**config.mk**
```make
export PLATFORM = ihp-sg13g2
export DESIGN_NAME = logic_unit_pipe
export DESIGN_NICKNAME = d
export VERILOG_FILES = /design/src/rtl/logic_unit_pipe.sv
export SDC_FILE = /design/constraint.sdc
export NUM_CORES = 1
export LEC_CHECK = 0
export BUFFER_PORTS_ARGS = -buffer_cell sg13g2_buf_2
export CAP_MARGIN = 20
export CORE_MARGIN = 18
export CORE_UTILIZATION = 47
export CTS_BUF_LIST = sg13g2_buf_4
export DETAILED_ROUTE_END_ITERATION = 10
export PLACE_DENSITY = 0.7
export SYNTH_ARGS = -nofsm -noshare
export SYNTH_HDL_FRONTEND = slang
export SYNTH_SLANG_ARGS = --single-unit
```
**constraint.sdc**
```tcl
create_clock -name clk -period 2.45 [get_ports clk]
set_input_delay 0.245 -clock clk [delete_from_list [all_inputs] [get_ports clk]]
set_output_delay 0.245 -clock clk [all_outputs]
set_load 0.1 [all_outputs]
```
**src/rtl/logic_unit_pipe.sv**
```systemverilog
// Bitwise logic unit: one of eight ops on two WIDTH-bit operands, registered result
// buffered in a 2-entry skid behind valid/ready, with zero/parity flags and a delivery count.
module logic_unit_pipe #(
  parameter int unsigned WIDTH = 8,
  parameter int unsigned CNT_W = 16
) (
  input  logic             clk,
  input  logic             rst,
  input  logic             in_valid,
  output logic             in_ready,
  input  logic [WIDTH-1:0] a,
  input  logic [WIDTH-1:0] b,
  input  logic [2:0]       op,
  output logic             out_valid,
  input  logic             out_ready,
  output logic [WIDTH-1:0] y,
  output logic             y_zero,
  output logic             y_parity,
  output logic [CNT_W-1:0] op_count
);

  typedef enum logic [1:0] {StEmpty, StOne, StTwo} state_e;

  state_e           r_state;
  logic             r_in_ready;
  logic             r_out_valid;
  logic [WIDTH-1:0] r_y;
  logic             r_zero;
  logic             r_parity;
  logic [WIDTH-1:0] r_skid;
  logic [CNT_W-1:0] r_count;

  logic [WIDTH-1:0] w_res;
  logic             w_acc;
  logic             w_dlv;

  assign w_acc = in_valid & r_in_ready;
  assign w_dlv = r_out_valid & out_ready;

  always_comb begin
    w_res = '0;
    case (op)
      3'd0:    w_res = a & b;
      3'd1:    w_res = a | b;
      3'd2:    w_res = a ^ b;
      3'd3:    w_res = ~(a & b);
      3'd4:    w_res = ~(a | b);
      3'd5:    w_res = ~(a ^ b);
      3'd6:    w_res = ~a;
      default: w_res = a;
    endcase
  end

  // Flags are recomputed whenever OUT is loaded so they always track the y on the port.
  always_ff @(posedge clk or posedge rst) begin
    if (rst) begin
      r_state     <= StEmpty;
      r_in_ready  <= 1'b0;
      r_out_valid <= 1'b0;
      r_y         <= '0;
      r_zero      <= 1'b1;
      r_parity    <= 1'b0;
      r_skid      <= '0;
      r_count     <= '0;
    end else begin
      if (w_dlv) begin
        r_count <= r_count + CNT_W'(1);
      end
      case (r_state)
        StEmpty: begin
          r_in_ready <= 1'b1;
          if (w_acc) begin
            r_y         <= w_res;
            r_zero      <= (w_res == '0);
            r_parity    <= ^w_res;
            r_out_valid <= 1'b1;
            r_state     <= StOne;
          end
        end
        StOne: begin
          if (w_acc && w_dlv) begin
            r_y      <= w_res;
            r_zero   <= (w_res == '0);
            r_parity <= ^w_res;
          end else if (w_acc) begin
            r_skid     <= w_res;
            r_in_ready <= 1'b0;
            r_state    <= StTwo;
          end else if (w_dlv) begin
            r_out_valid <= 1'b0;
            r_state     <= StEmpty;
          end
        end
        StTwo: begin
          if (w_dlv) begin
            r_y        <= r_skid;
            r_zero     <= (r_skid == '0);
            r_parity   <= ^r_skid;
            r_in_ready <= 1'b1;
            r_state    <= StOne;
          end
        end
        default: begin
          r_state     <= StEmpty;
          r_in_ready  <= 1'b0;
          r_out_valid <= 1'b0;
        end
      endcase
    end
  end

  assign in_ready  = r_in_ready;
  assign out_valid = r_out_valid;
  assign y         = r_y;
  assign y_zero    = r_zero;
  assign y_parity  = r_parity;
  assign op_count  = r_count;

endmodule

```
==> results of run 1 <==
[synthesized netlist by cell type, drive strengths merged]
library cell,count
a21o,1
buf,13
a221oi,2
a21oi,25
nor3,6
nand4,6
xor2,4
nor4,10
and3,9
and4,2
o21ai,27
or3,4
a22oi,2
nand3,4
mux2,7
inv,8
nand2,26
xnor2,27
nand2b,9
or2,9
and2,3
dfrbpq,38
nor2b,18
nor2,16
[cells by family (layout without fill, tap and decap cells)]
kind of cell | Yosys count | in the layout | share of synthesized area [%]
flops | 38 | 38 | 43.6
simple gates | 122 | 122 | 26.4
mux | 7 | 7 | 2.97
xor+xnor | 31 | 31 | 10.5
compound gates | 57 | 57 | 12.5
buf+inv | 21 | 88 | 3.91
[area by class of cell]
type,count,area (um^2)
clock inverter,2,10.9
fill,476,3740
timing repair buffer,69,591
inverter,8,43.5
sequential,38,1860
clock buffer,9,131
multi-input combinational,217,2240
[layer usage]
layer,vias up,share of wire [%]
Metal1,1118,-
Metal5,-,0
Metal4,0,1.1
Metal3,12,40
Metal2,869,59
[metrics by stage]
stage	power, mW	setup slack [ns]	instance area [um^2]
after floorplan	2.14	0.677	4270
after global placement	2.37	0.742	4740
after detailed placement	2.38	0.730	4740
after CTS	2.65	0.954	4880
after global routing	2.76	0.827	4880
final	2.63	0.947	4880
[tightest hold or removal path: stages]
cell and delay [ns]:
buf_2 0.07, nand2_2 0.08, xnor2_1 0.07
[state kept, by name, indices dropped and copies added (netlist names)]
signal     flops
y_parity       1
out_valid      1
y_zero         1
r_skid         8
y              8
op_count      16
r_state        2
in_ready       1
[power by group through the flow]
stage | logic, mW | clock network (mW) | registers (mW)
after global routing | 1.17 | 0.296 | 1.30
after global placement | 1.09 | 0 | 1.28
final | 1.09 | 0.266 | 1.27
after floorplan | 0.439 | 0 | 1.71
after CTS | 1.10 | 0.274 | 1.27
after detailed placement | 1.10 | 0 | 1.28
[cells in the final DEF (no fill, tap or decap)]
cell	n
buf_2	50
dfrbpq_1	38
o21ai_1	27
xnor2_1	27
nand2_1	25
a21oi_1	25
buf_1	19
nor2b_1	18
nor2_1	16
inv_1	10
nor4_1	10
or2_1	9
nand2b_1	9
buf_4	9
mux2_1	7
and3_1	7
nand4_1	6
nor3_1	5
or3_1	4
nand3_1	4
xor2_1	4
and2_1	3
a22oi_1	2
a221oi_1	2
and4_1	2
and3_2	2
nand2_2	1
a21o_1	1
nor3_2	1
[final timing paths]
kind                                                from                  endpoint  cells past startpoint
min in group asynchronous                            rst  op_count[13]$_DFFE_PP0P_                      2
worst min register to register  op_count[15]$_DFFE_PP0P_  op_count[15]$_DFFE_PP0P_                      1
max in group asynchronous                            rst        y_zero$_DFFE_PP1P_                      4
worst min-delay path                           out_ready   op_count[0]$_DFFE_PP0P_                      3
worst max register to register   op_count[1]$_DFFE_PP0P_  op_count[15]$_DFFE_PP0P_                      7
worst max-delay path                               op[1]        y_zero$_DFFE_PP1P_                     11
==> run metrics, run 1 <==
wire length per cell ~22 um; Die Area 17200 um^2; hold_ws 0.276 ns; htree depth 3; P_sw between 1 and 1.5 mW; Metal2 GRT Util between 10% and 20%; Setup TNS Final 0 ns; peak supply drop 6.66 mV; R2R setup slack 0.97 ns; fin. max-slew vios 0; I/O pin count 51; placed insts 332; Worst Tran Pin Value 0.499 ns; GR Layer Usage Metal4 0%; Yosys top cell area share 43.6%; CTS tree done; Layout Cells excl Fill between 300 and 400; slowest CP cell nor4_1; critical path cell sequence buf_2 -> buf_1 -> buf_1 -> nor2_1 -> or3_1 -> nand4_1 -> nand2b_1 -> nor4_1 -> nand3_1 -> a22oi_1 -> inv_1; Rel. slew slack 80.1%; wl on Metal2 4510 um; Internal around 1.6 mW; library cells used by synthesis 30; First-pass DRT Iterations 4; DRC 0; Util after Layout about 57%; final wirelength 7650 um; DR WL Metal3 3050 um; die span in x 131 um; core area approximately 8600 um^2; Setup CP Type input port to register; pin count of the biggest net entering global routing 9; Max-Cap Viols 0; Buf+Inv Stages, Crit Path 4; Setup-failing EPs final 0; global route overflow 0; DR WL Metal4 between 80 and 90 um; hold_buf cts 0; crit-path most repeated cell buf_1; Routed Antenna Nets 0; synth top area cells dfrbpq_1 (44%), xnor2_1 (9.2%), o21ai_1 (5.7%), a21oi_1 (5.3%), nand2_1 (4.2%); well-tap cell count 0; Worst Skew 0.00348 ns; CP max stage delay 0.23 ns; CTS root buf buf_4; syn_nets 299; GRT Max-Usage Layer Metal2; final worst path period share 61.4%; PwrDens 539 nW/um^2; die height 131 um; Starting Density a little under 50%; Req. time, crit path 2.56 ns; sequential area share after synthesis 43.6%; P_leak ~260 nW; final-report hold violation count 0; Gate power share a little over two fifths; synthesis-to-finish area growth 14.3%; Port Buffers 50; # rows 24; clock latency on the worst-skew pair 0.22 ns; minimum clock period after layout 1.50 ns; synthesized cell area 4270 um^2; Sw Share 39.1%; vias 1999; cells after synthesis between 200 and 300; Synth warnings 1; pins over their fanout limit 0; GRT Util Overall 6.35%; Post-DP HPWL slightly above 6000 um; Max Freq between 600 and 700 MHz; Antenna Cells 0; CP top delay family simple AND/OR/NAND/NOR gates; unrepaired setup endpoints after global routing no; Seq pwr share 48.3%; min-delay worst type input port to register; clk sink count 38; Clk pin slew, worst setup/hold paths 0.04 ns; global-route wire length before repair 12600 um; Iteration-0 DRC Markers 105; post-cts resize count 0; worst-path maximum fanout 8; outcome finished clean; Seq cells post-synth 38; Layout Nets 366; cell taking the most area after synthesis dfrbpq_1; proportion of layout cells with a drive suffix above 1 roughly 18%; total CTS buffers 9; vias in the first global route 1994; Clk pwr share 10.1%; initial antenna violation count 0; Metal3 Use GR 8.89%; Max clock buf depth 2; syn avg cell area 15.5 um^2; routed vias/inst 5.83; placer congestion estimate roughly 0.48; # Post-CTS Setup Buffers 0; data arrival time of the worst path 1.61 ns; Setup crit start kind input port; CP Capture Type register
Note: power is estimated with default switching activity, not from simulation.
==> run 2: changes to the inputs <==
--- a/config.mk
+++ b/config.mk
@@ -11,7 +11,7 @@
 export CORE_UTILIZATION = 47
 export CTS_BUF_LIST = sg13g2_buf_4
 export DETAILED_ROUTE_END_ITERATION = 10
-export PLACE_DENSITY = 0.7
+export PLACE_DENSITY = 0.73
 export SYNTH_ARGS = -nofsm -noshare
 export SYNTH_HDL_FRONTEND = slang
 export SYNTH_SLANG_ARGS = --single-unit
==> constraint.sdc (replaced) <==
create_clock -name clk -period 1.2 [get_ports clk]
set_input_delay 0.12 -clock clk [delete_from_list [all_inputs] [get_ports clk]]
set_output_delay 0.12 -clock clk [all_outputs]
set_load 0.1 [all_outputs]
==> run 2 against run 1 <==
The run now ends with setup timing unresolved. Routed wire length up 5.8%. Register-to-register slack got worse by 1.0 ns. First-iteration DRC count up 29%. Non-clock buffer count is 44 higher. Clock-buffer cell count is the same. Clock power rose by 120%. Die area did not move. Sequential share of layout area down 3.6 points. Worst setup slack got worse by 1.0 ns. Final area increased by 11%.
==> run metrics, run 2 (synthesis gave the netlist of run 1 again) <==
outcome complete, but fails checks; violated checks setup timing; I/O pin count 51 (unchanged); total power 5.63 mW (+110%); vias in the first global route 2164 (+8.5%); Setup CP Type register to register; CP Capture Type register; Layout Nets 410 (+12%); PwrDens 1040 nW/um^2 (+93%); Post-DP HPWL 6490 um (+7.5%); Die Area 17200 um^2 (unchanged); Port Buffers 50 (unchanged); commonest non-fill, non-tap cell in the layout buf_2; DRC 0 (unchanged); fin. max-slew vios 0 (unchanged); proportion of layout cells with a drive suffix above 1 24.2% (+5.9 points); global-route wire length before repair 13200 um (+4.9%); die height 131 um (unchanged); peak supply drop 11.7 mV (+75%); Clk pin slew, worst setup/hold paths 0.04 ns (about the same); placer congestion estimate 0.492 (+1.6%); core area 8620 um^2 (unchanged); Max Freq 787 MHz; most frequent cells in the layout buf_2 (55), buf_1 (50), dfrbpq_1 (31), o21ai_1 (27), xnor2_1 (27); crit path from op_count[0]$_DFFE_PP0P_; Req. time, crit path 1.30 ns (-1.26 ns); max FFs per register 16 (unchanged); R2R setup slack -0.07 ns (-1.04 ns); Setup-failing EPs final 2 (+2); unrepaired setup endpoints after global routing yes; Worst Tran Pin Value 0.222 ns (-0.278 ns); data arrival time of the worst path 1.37 ns (-0.24 ns); RR Endpoint op_count[15]$_DFFE_PP0P_; htree depth 3 (unchanged); DR WL Metal3 3070 um (+0.43%); First-pass DRT Iterations 4 (unchanged); synthesis-to-finish area growth 26.9%; Rel. slew slack 91.2% (+11 points); min-delay worst type input port to register; P_leak 230 nW (-11%); final worst path period share 106%; hold_ws 0.162 ns (-0.114 ns); Setup crit end op_count[15]$_DFFE_PP0P_; Max-Cap Viols 0 (unchanged); final-report hold violation count 0 (unchanged); multi-input logic area 2300 um^2 (+2.5%); CTS root buf buf_4; pins over their fanout limit 0 (unchanged); Setup TNS Final -0.116 ns (-0.116 ns); final wirelength 8090 um (+5.8%); die span in x 131 um (unchanged); Antenna Cells 0 (unchanged); clk sink count 38 (unchanged); Routed Antenna Nets 0 (unchanged); Max clock buf depth 2 (unchanged); initial antenna violation count 0 (unchanged); Iteration-0 DRC Markers 135 (+29%); total CTS buffers 9 (unchanged); R2R Path Start op_count[0]$_DFFE_PP0P_; Setup crit start kind register; wl on Metal2 4820 um (+6.9%); well-tap cell count 0 (unchanged); vias 2180 (+9.1%); Worst Skew 0.00791 ns (+0.00443 ns); worst-path maximum fanout 3 (-5); R2R cell count 7 (unchanged); CTS tree done; Reg area 1870 um^2 (+0.68%); global route overflow 0 (unchanged); DR WL Metal4 206 um (+150%); wire length per cell 20.6 um (-7.4%); GRT Util Overall 6.58% (+0.22 points); hold_buf cts 0 (unchanged); Starting Density 49.5% (unchanged); final worst slack -0.0700 ns (-1.02 ns); # rows 24 (unchanged); clock latency on the worst-skew pair 0.22 ns (about the same); # fillers 463 (-2.7%); routed vias/inst 5.56 (-4.6%); pin count of the biggest net entering global routing 9 (unchanged); minimum clock period after layout 1.27 ns
[run 2: report_power, final]
part           internal [mW]  switching (mW)
clock                  0.293           0.298
combinational          0.780            1.69
sequential              2.36           0.204
total                   3.44            2.19
[run 2: how the worst min path moves through the flow]
| stage | from | to | slack, ns | cells past startpoint |
|---|---|---|---|---|
| after floorplan | out_ready | in_ready$_DFFE_PP0P_ | 0.26 | 2 |
| after global placement | op_count[15]$_DFFE_PP0P_ | op_count[15]$_DFFE_PP0P_ | 0.28 | 1 |
| after detailed placement | y[1]$_DFFE_PP0P_ | y[1]$_DFFE_PP0P_ | 0.28 | 2 |
| after CTS | in_valid | in_ready$_DFFE_PP0P_ | 0.15 | 4 |
| after global routing | in_valid | in_ready$_DFFE_PP0P_ | 0.19 | 4 |
| final | in_valid | in_ready$_DFFE_PP0P_ | 0.16 | 4 |
[run 2: layer usage]
metal   track usage, %  vias up  part of all wire (%)
Metal3            9.15       47                    38
Metal2            18.4      920                    60
Metal5               0        -                     0
Metal4               0        0                   2.5
Metal1               -     1213                     -
[run 2: timing repair]
action	4_1_cts	5_1_grt
setup buffers	1	6
pin swaps	2	6
resized for setup	0	8
setup endpoints to repair	3	13
[run 2: through the flow]
step                setup slack (ns)  std cells  area, um^2  utilization (%)
detailed placement            -0.164        369        5160             59.8
global placement              -0.118        369        5160             59.8
global route                  -0.143        392        5420             62.8
CTS                          -0.0989        386        5340             61.9
finish                       -0.0700        392        5420             62.8
floorplan                     -0.377        276        4310                -
[run 2: final cells by class]
| type | instances | share of cell area [%] |
|---|---|---|
| Multi-Input combinational cell | 217 | 42.4 |
| Sequential cell | 38 | 34.6 |
| Timing Repair Buffer | 113 | 19.1 |
| Clock buffer | 9 | 2.41 |
| Inverter | 8 | 0.837 |
| Clock inverter | 7 | 0.703 |
[run 2: critical path, stage by stage (launching register included)]
cell and delay, ns:
dfrbpq_2 0.19, nand4_1 0.16, nor3_2 0.10, and4_1 0.17, and3_2 0.15, and3_2 0.16
nand3_1 0.10, xnor2_1 0.12
==> run 3: changes to the inputs <==
--- a/config.mk
+++ b/config.mk
@@ -7,11 +7,11 @@
 export LEC_CHECK = 0
 export BUFFER_PORTS_ARGS = -buffer_cell sg13g2_buf_2
 export CAP_MARGIN = 20
-export CORE_MARGIN = 18
+export CORE_MARGIN = 20
 export CORE_UTILIZATION = 47
 export CTS_BUF_LIST = sg13g2_buf_4
 export DETAILED_ROUTE_END_ITERATION = 10
-export PLACE_DENSITY = 0.73
+export PLACE_DENSITY = 0.78
 export SYNTH_ARGS = -nofsm -noshare
 export SYNTH_HDL_FRONTEND = slang
 export SYNTH_SLANG_ARGS = --single-unit
==> constraint.sdc (replaced) <==
create_clock -name clk -period 1.4 [get_ports clk]
set_input_delay 0.14 -clock clk [delete_from_list [all_inputs] [get_ports clk]]
set_output_delay 0.14 -clock clk [all_outputs]
set_load 0.1 [all_outputs]
==> run 3 against run 2 <==
The flow now finishes without violations. Core utilization is 3.7 points lower. First-iteration DRC count is 19% lower. Hold slack improved by 0.014 ns.
==> run metrics, run 3 (synthesis gave the netlist of run 1 again) <==
Setup-failing EPs final 0 (-2); most frequent cells in the layout buf_2 (55), buf_1 (38), dfrbpq_1 (31), o21ai_1 (27), xnor2_1 (27); Gate power share 42.3% (-1.6 points); design area 5100 um^2 (-5.8%); Req. time, crit path 1.51 ns (+0.21 ns); Die Area 18300 um^2 (+6.2%); die span in x 135 um (+3.0%); final worst path period share 94.4% (-11 points); outcome finished clean; Worst Tran Pin Value 0.224 ns (+0.00289 ns); total CTS buffers 9 (unchanged); Layout Nets 390 (-4.9%); routed vias/inst 5.76 (+3.5%); DRC 0 (unchanged); Antenna Cells 0 (unchanged); synthesis-to-finish area growth 19.5%; worst slack, placed -0.0747 ns (+0.0896 ns); clk sink count 38 (unchanged); well-tap cell count 0 (unchanged); R2R cell count 7 (unchanged); First-pass DRT Iterations 4 (unchanged); CP Capture Type register; proportion of layout cells with a drive suffix above 1 20.2% (-4.1 points); Seq pwr share 47.2% (+1.6 points); Setup CP Type register to register; unrepaired setup endpoints after global routing no; wire length per cell 21.4 um (+3.7%); final-report hold violation count 0 (unchanged); die height 135 um (+3.0%); Max-Cap Viols 0 (unchanged); core area 8620 um^2 (unchanged); Iteration-0 DRC Markers 109 (-19%); Port Buffers 50 (unchanged); initial antenna violation count 0 (unchanged); Setup TNS Final 0 ns (+0.116 ns); Clk pwr share 10.5% (about the same); post-cts resize count 0 (unchanged); Routed Antenna Nets 0 (unchanged); htree depth 3 (unchanged); Max Freq 756 MHz (-4.0%); pins over their fanout limit 0 (unchanged); global route overflow 0 (unchanged); Clk pin slew, worst setup/hold paths 0.04 ns (about the same); Internal 2.87 mW (-17%); # fillers 473 (+2.2%); placer congestion estimate 0.530 (+7.7%); I/O pin count 51 (unchanged); dpl cell area 4920 um^2 (-4.7%); Post-DP HPWL 6430 um (-0.97%); Rel. slew slack 91.0% (-0.12 points); Starting Density 49.5% (unchanged); peak supply drop 8.15 mV (-30%); PwrDens 926 nW/um^2 (-11%); global-route wire length before repair 13000 um (-1.2%); Sw Share 39.3% (+0.35 points); vias 2141 (-1.8%); pin count of the biggest net entering global routing 9 (unchanged); fin. max-slew vios 0 (unchanged); final wirelength 7960 um (-1.6%); Min-Delay Path Depth 4 (unchanged); minimum clock period after layout 1.32 ns (+0.0523 ns); Setup crit start kind register; GRT Util Overall 6.26% (-0.32 points); clock latency on the worst-skew pair 0.22 ns (about the same); CTS root buf buf_4; Max clock buf depth 2 (unchanged); # rows 24 (unchanged); data arrival time of the worst path 1.43 ns (+0.06 ns); commonest non-fill, non-tap cell in the layout buf_2; P_leak 247 nW (+7.5%); P_sw 1.86 mW (-15%); CTS tree done; min-delay worst type input port to register; worst-path maximum fanout 3 (unchanged); final worst slack 0.0777 ns (+0.148 ns); vias in the first global route 2186 (+1.0%); Worst Skew 0.00419 ns (-0.00372 ns); max FFs per register 16 (unchanged)
run 3: power by group through the flow:
stage / clock [mW] / combinational [mW] / sequential (mW)
finish: 0.495 / 2.00 / 2.23
global route: 0.562 / 2.15 / 2.26
detailed placement: 0 / 2.01 / 2.25
global placement: 0 / 1.96 / 2.23
floorplan: 0 / 0.767 / 3.01
CTS: 0.508 / 2.02 / 2.23
run 3: layout make-up:
type / count / area [um^2] / share of cell area (%)
Clock buffer: 9 / 131 / 2.56
Clock inverter: 7 / 38.1 / 0.747
Inverter: 8 / 43.5 / 0.853
Multi-Input combinational cell: 217 / 2240 / 43.9
Sequential cell: 38 / 1870 / 36.7
Timing Repair Buffer: 93 / 775 / 15.2
run 3: timing repair:
item                                    4_1_cts  5_1_grt
endpoints found under the hold margin         0        0
setup buffers                                 0        2
hold buffers                                  0        0
endpoints found under the setup margin        0        2
run 3: through the flow:
step	cells	hold slack, ns	util (%)	power, mW
floorplan	276	0.282	-	3.77
global placement	354	0.269	57.0	4.20
detailed placement	354	0.273	57.0	4.26
CTS	370	0.168	59.0	4.76
global route	372	0.192	59.2	4.98
finish	372	0.176	59.2	4.72
run 3: routing by layer:
metal / track usage, % / share of wire, % / wire length [um] / up-vias
Metal1: - / - / - / 1171
Metal2: 16.0 / 52 / 4160 / 933
Metal3: 9.81 / 45 / 3610 / 37
Metal4: 0 / 2.4 / 191 / 0
Metal5: 0 / 0 / 0 / -
run 3: worst paths after layout:
kind	start	endpoint	slack, ns
min reg2reg	op_count[15]$_DFFE_PP0P_	op_count[15]$_DFFE_PP0P_	0.28
min in group asynchronous	rst	r_skid[2]$_DFFE_PP0P_	0.24
max	op_count[3]$_DFFE_PP0P_	op_count[15]$_DFFE_PP0P_	0.08
max in group asynchronous	rst	op_count[6]$_DFFE_PP0P_	0.78
min	in_valid	in_ready$_DFFE_PP0P_	0.18
max reg2reg	op_count[3]$_DFFE_PP0P_	op_count[15]$_DFFE_PP0P_	0.08
run 3: worst max-delay path: stages (launching register included):
cell      delay (ns)
dfrbpq_2        0.20
nand4_1         0.18
nor3_2          0.12
and4_1          0.17
and3_2          0.16
and3_2          0.16
nand3_1         0.10
xnor2_1         0.10
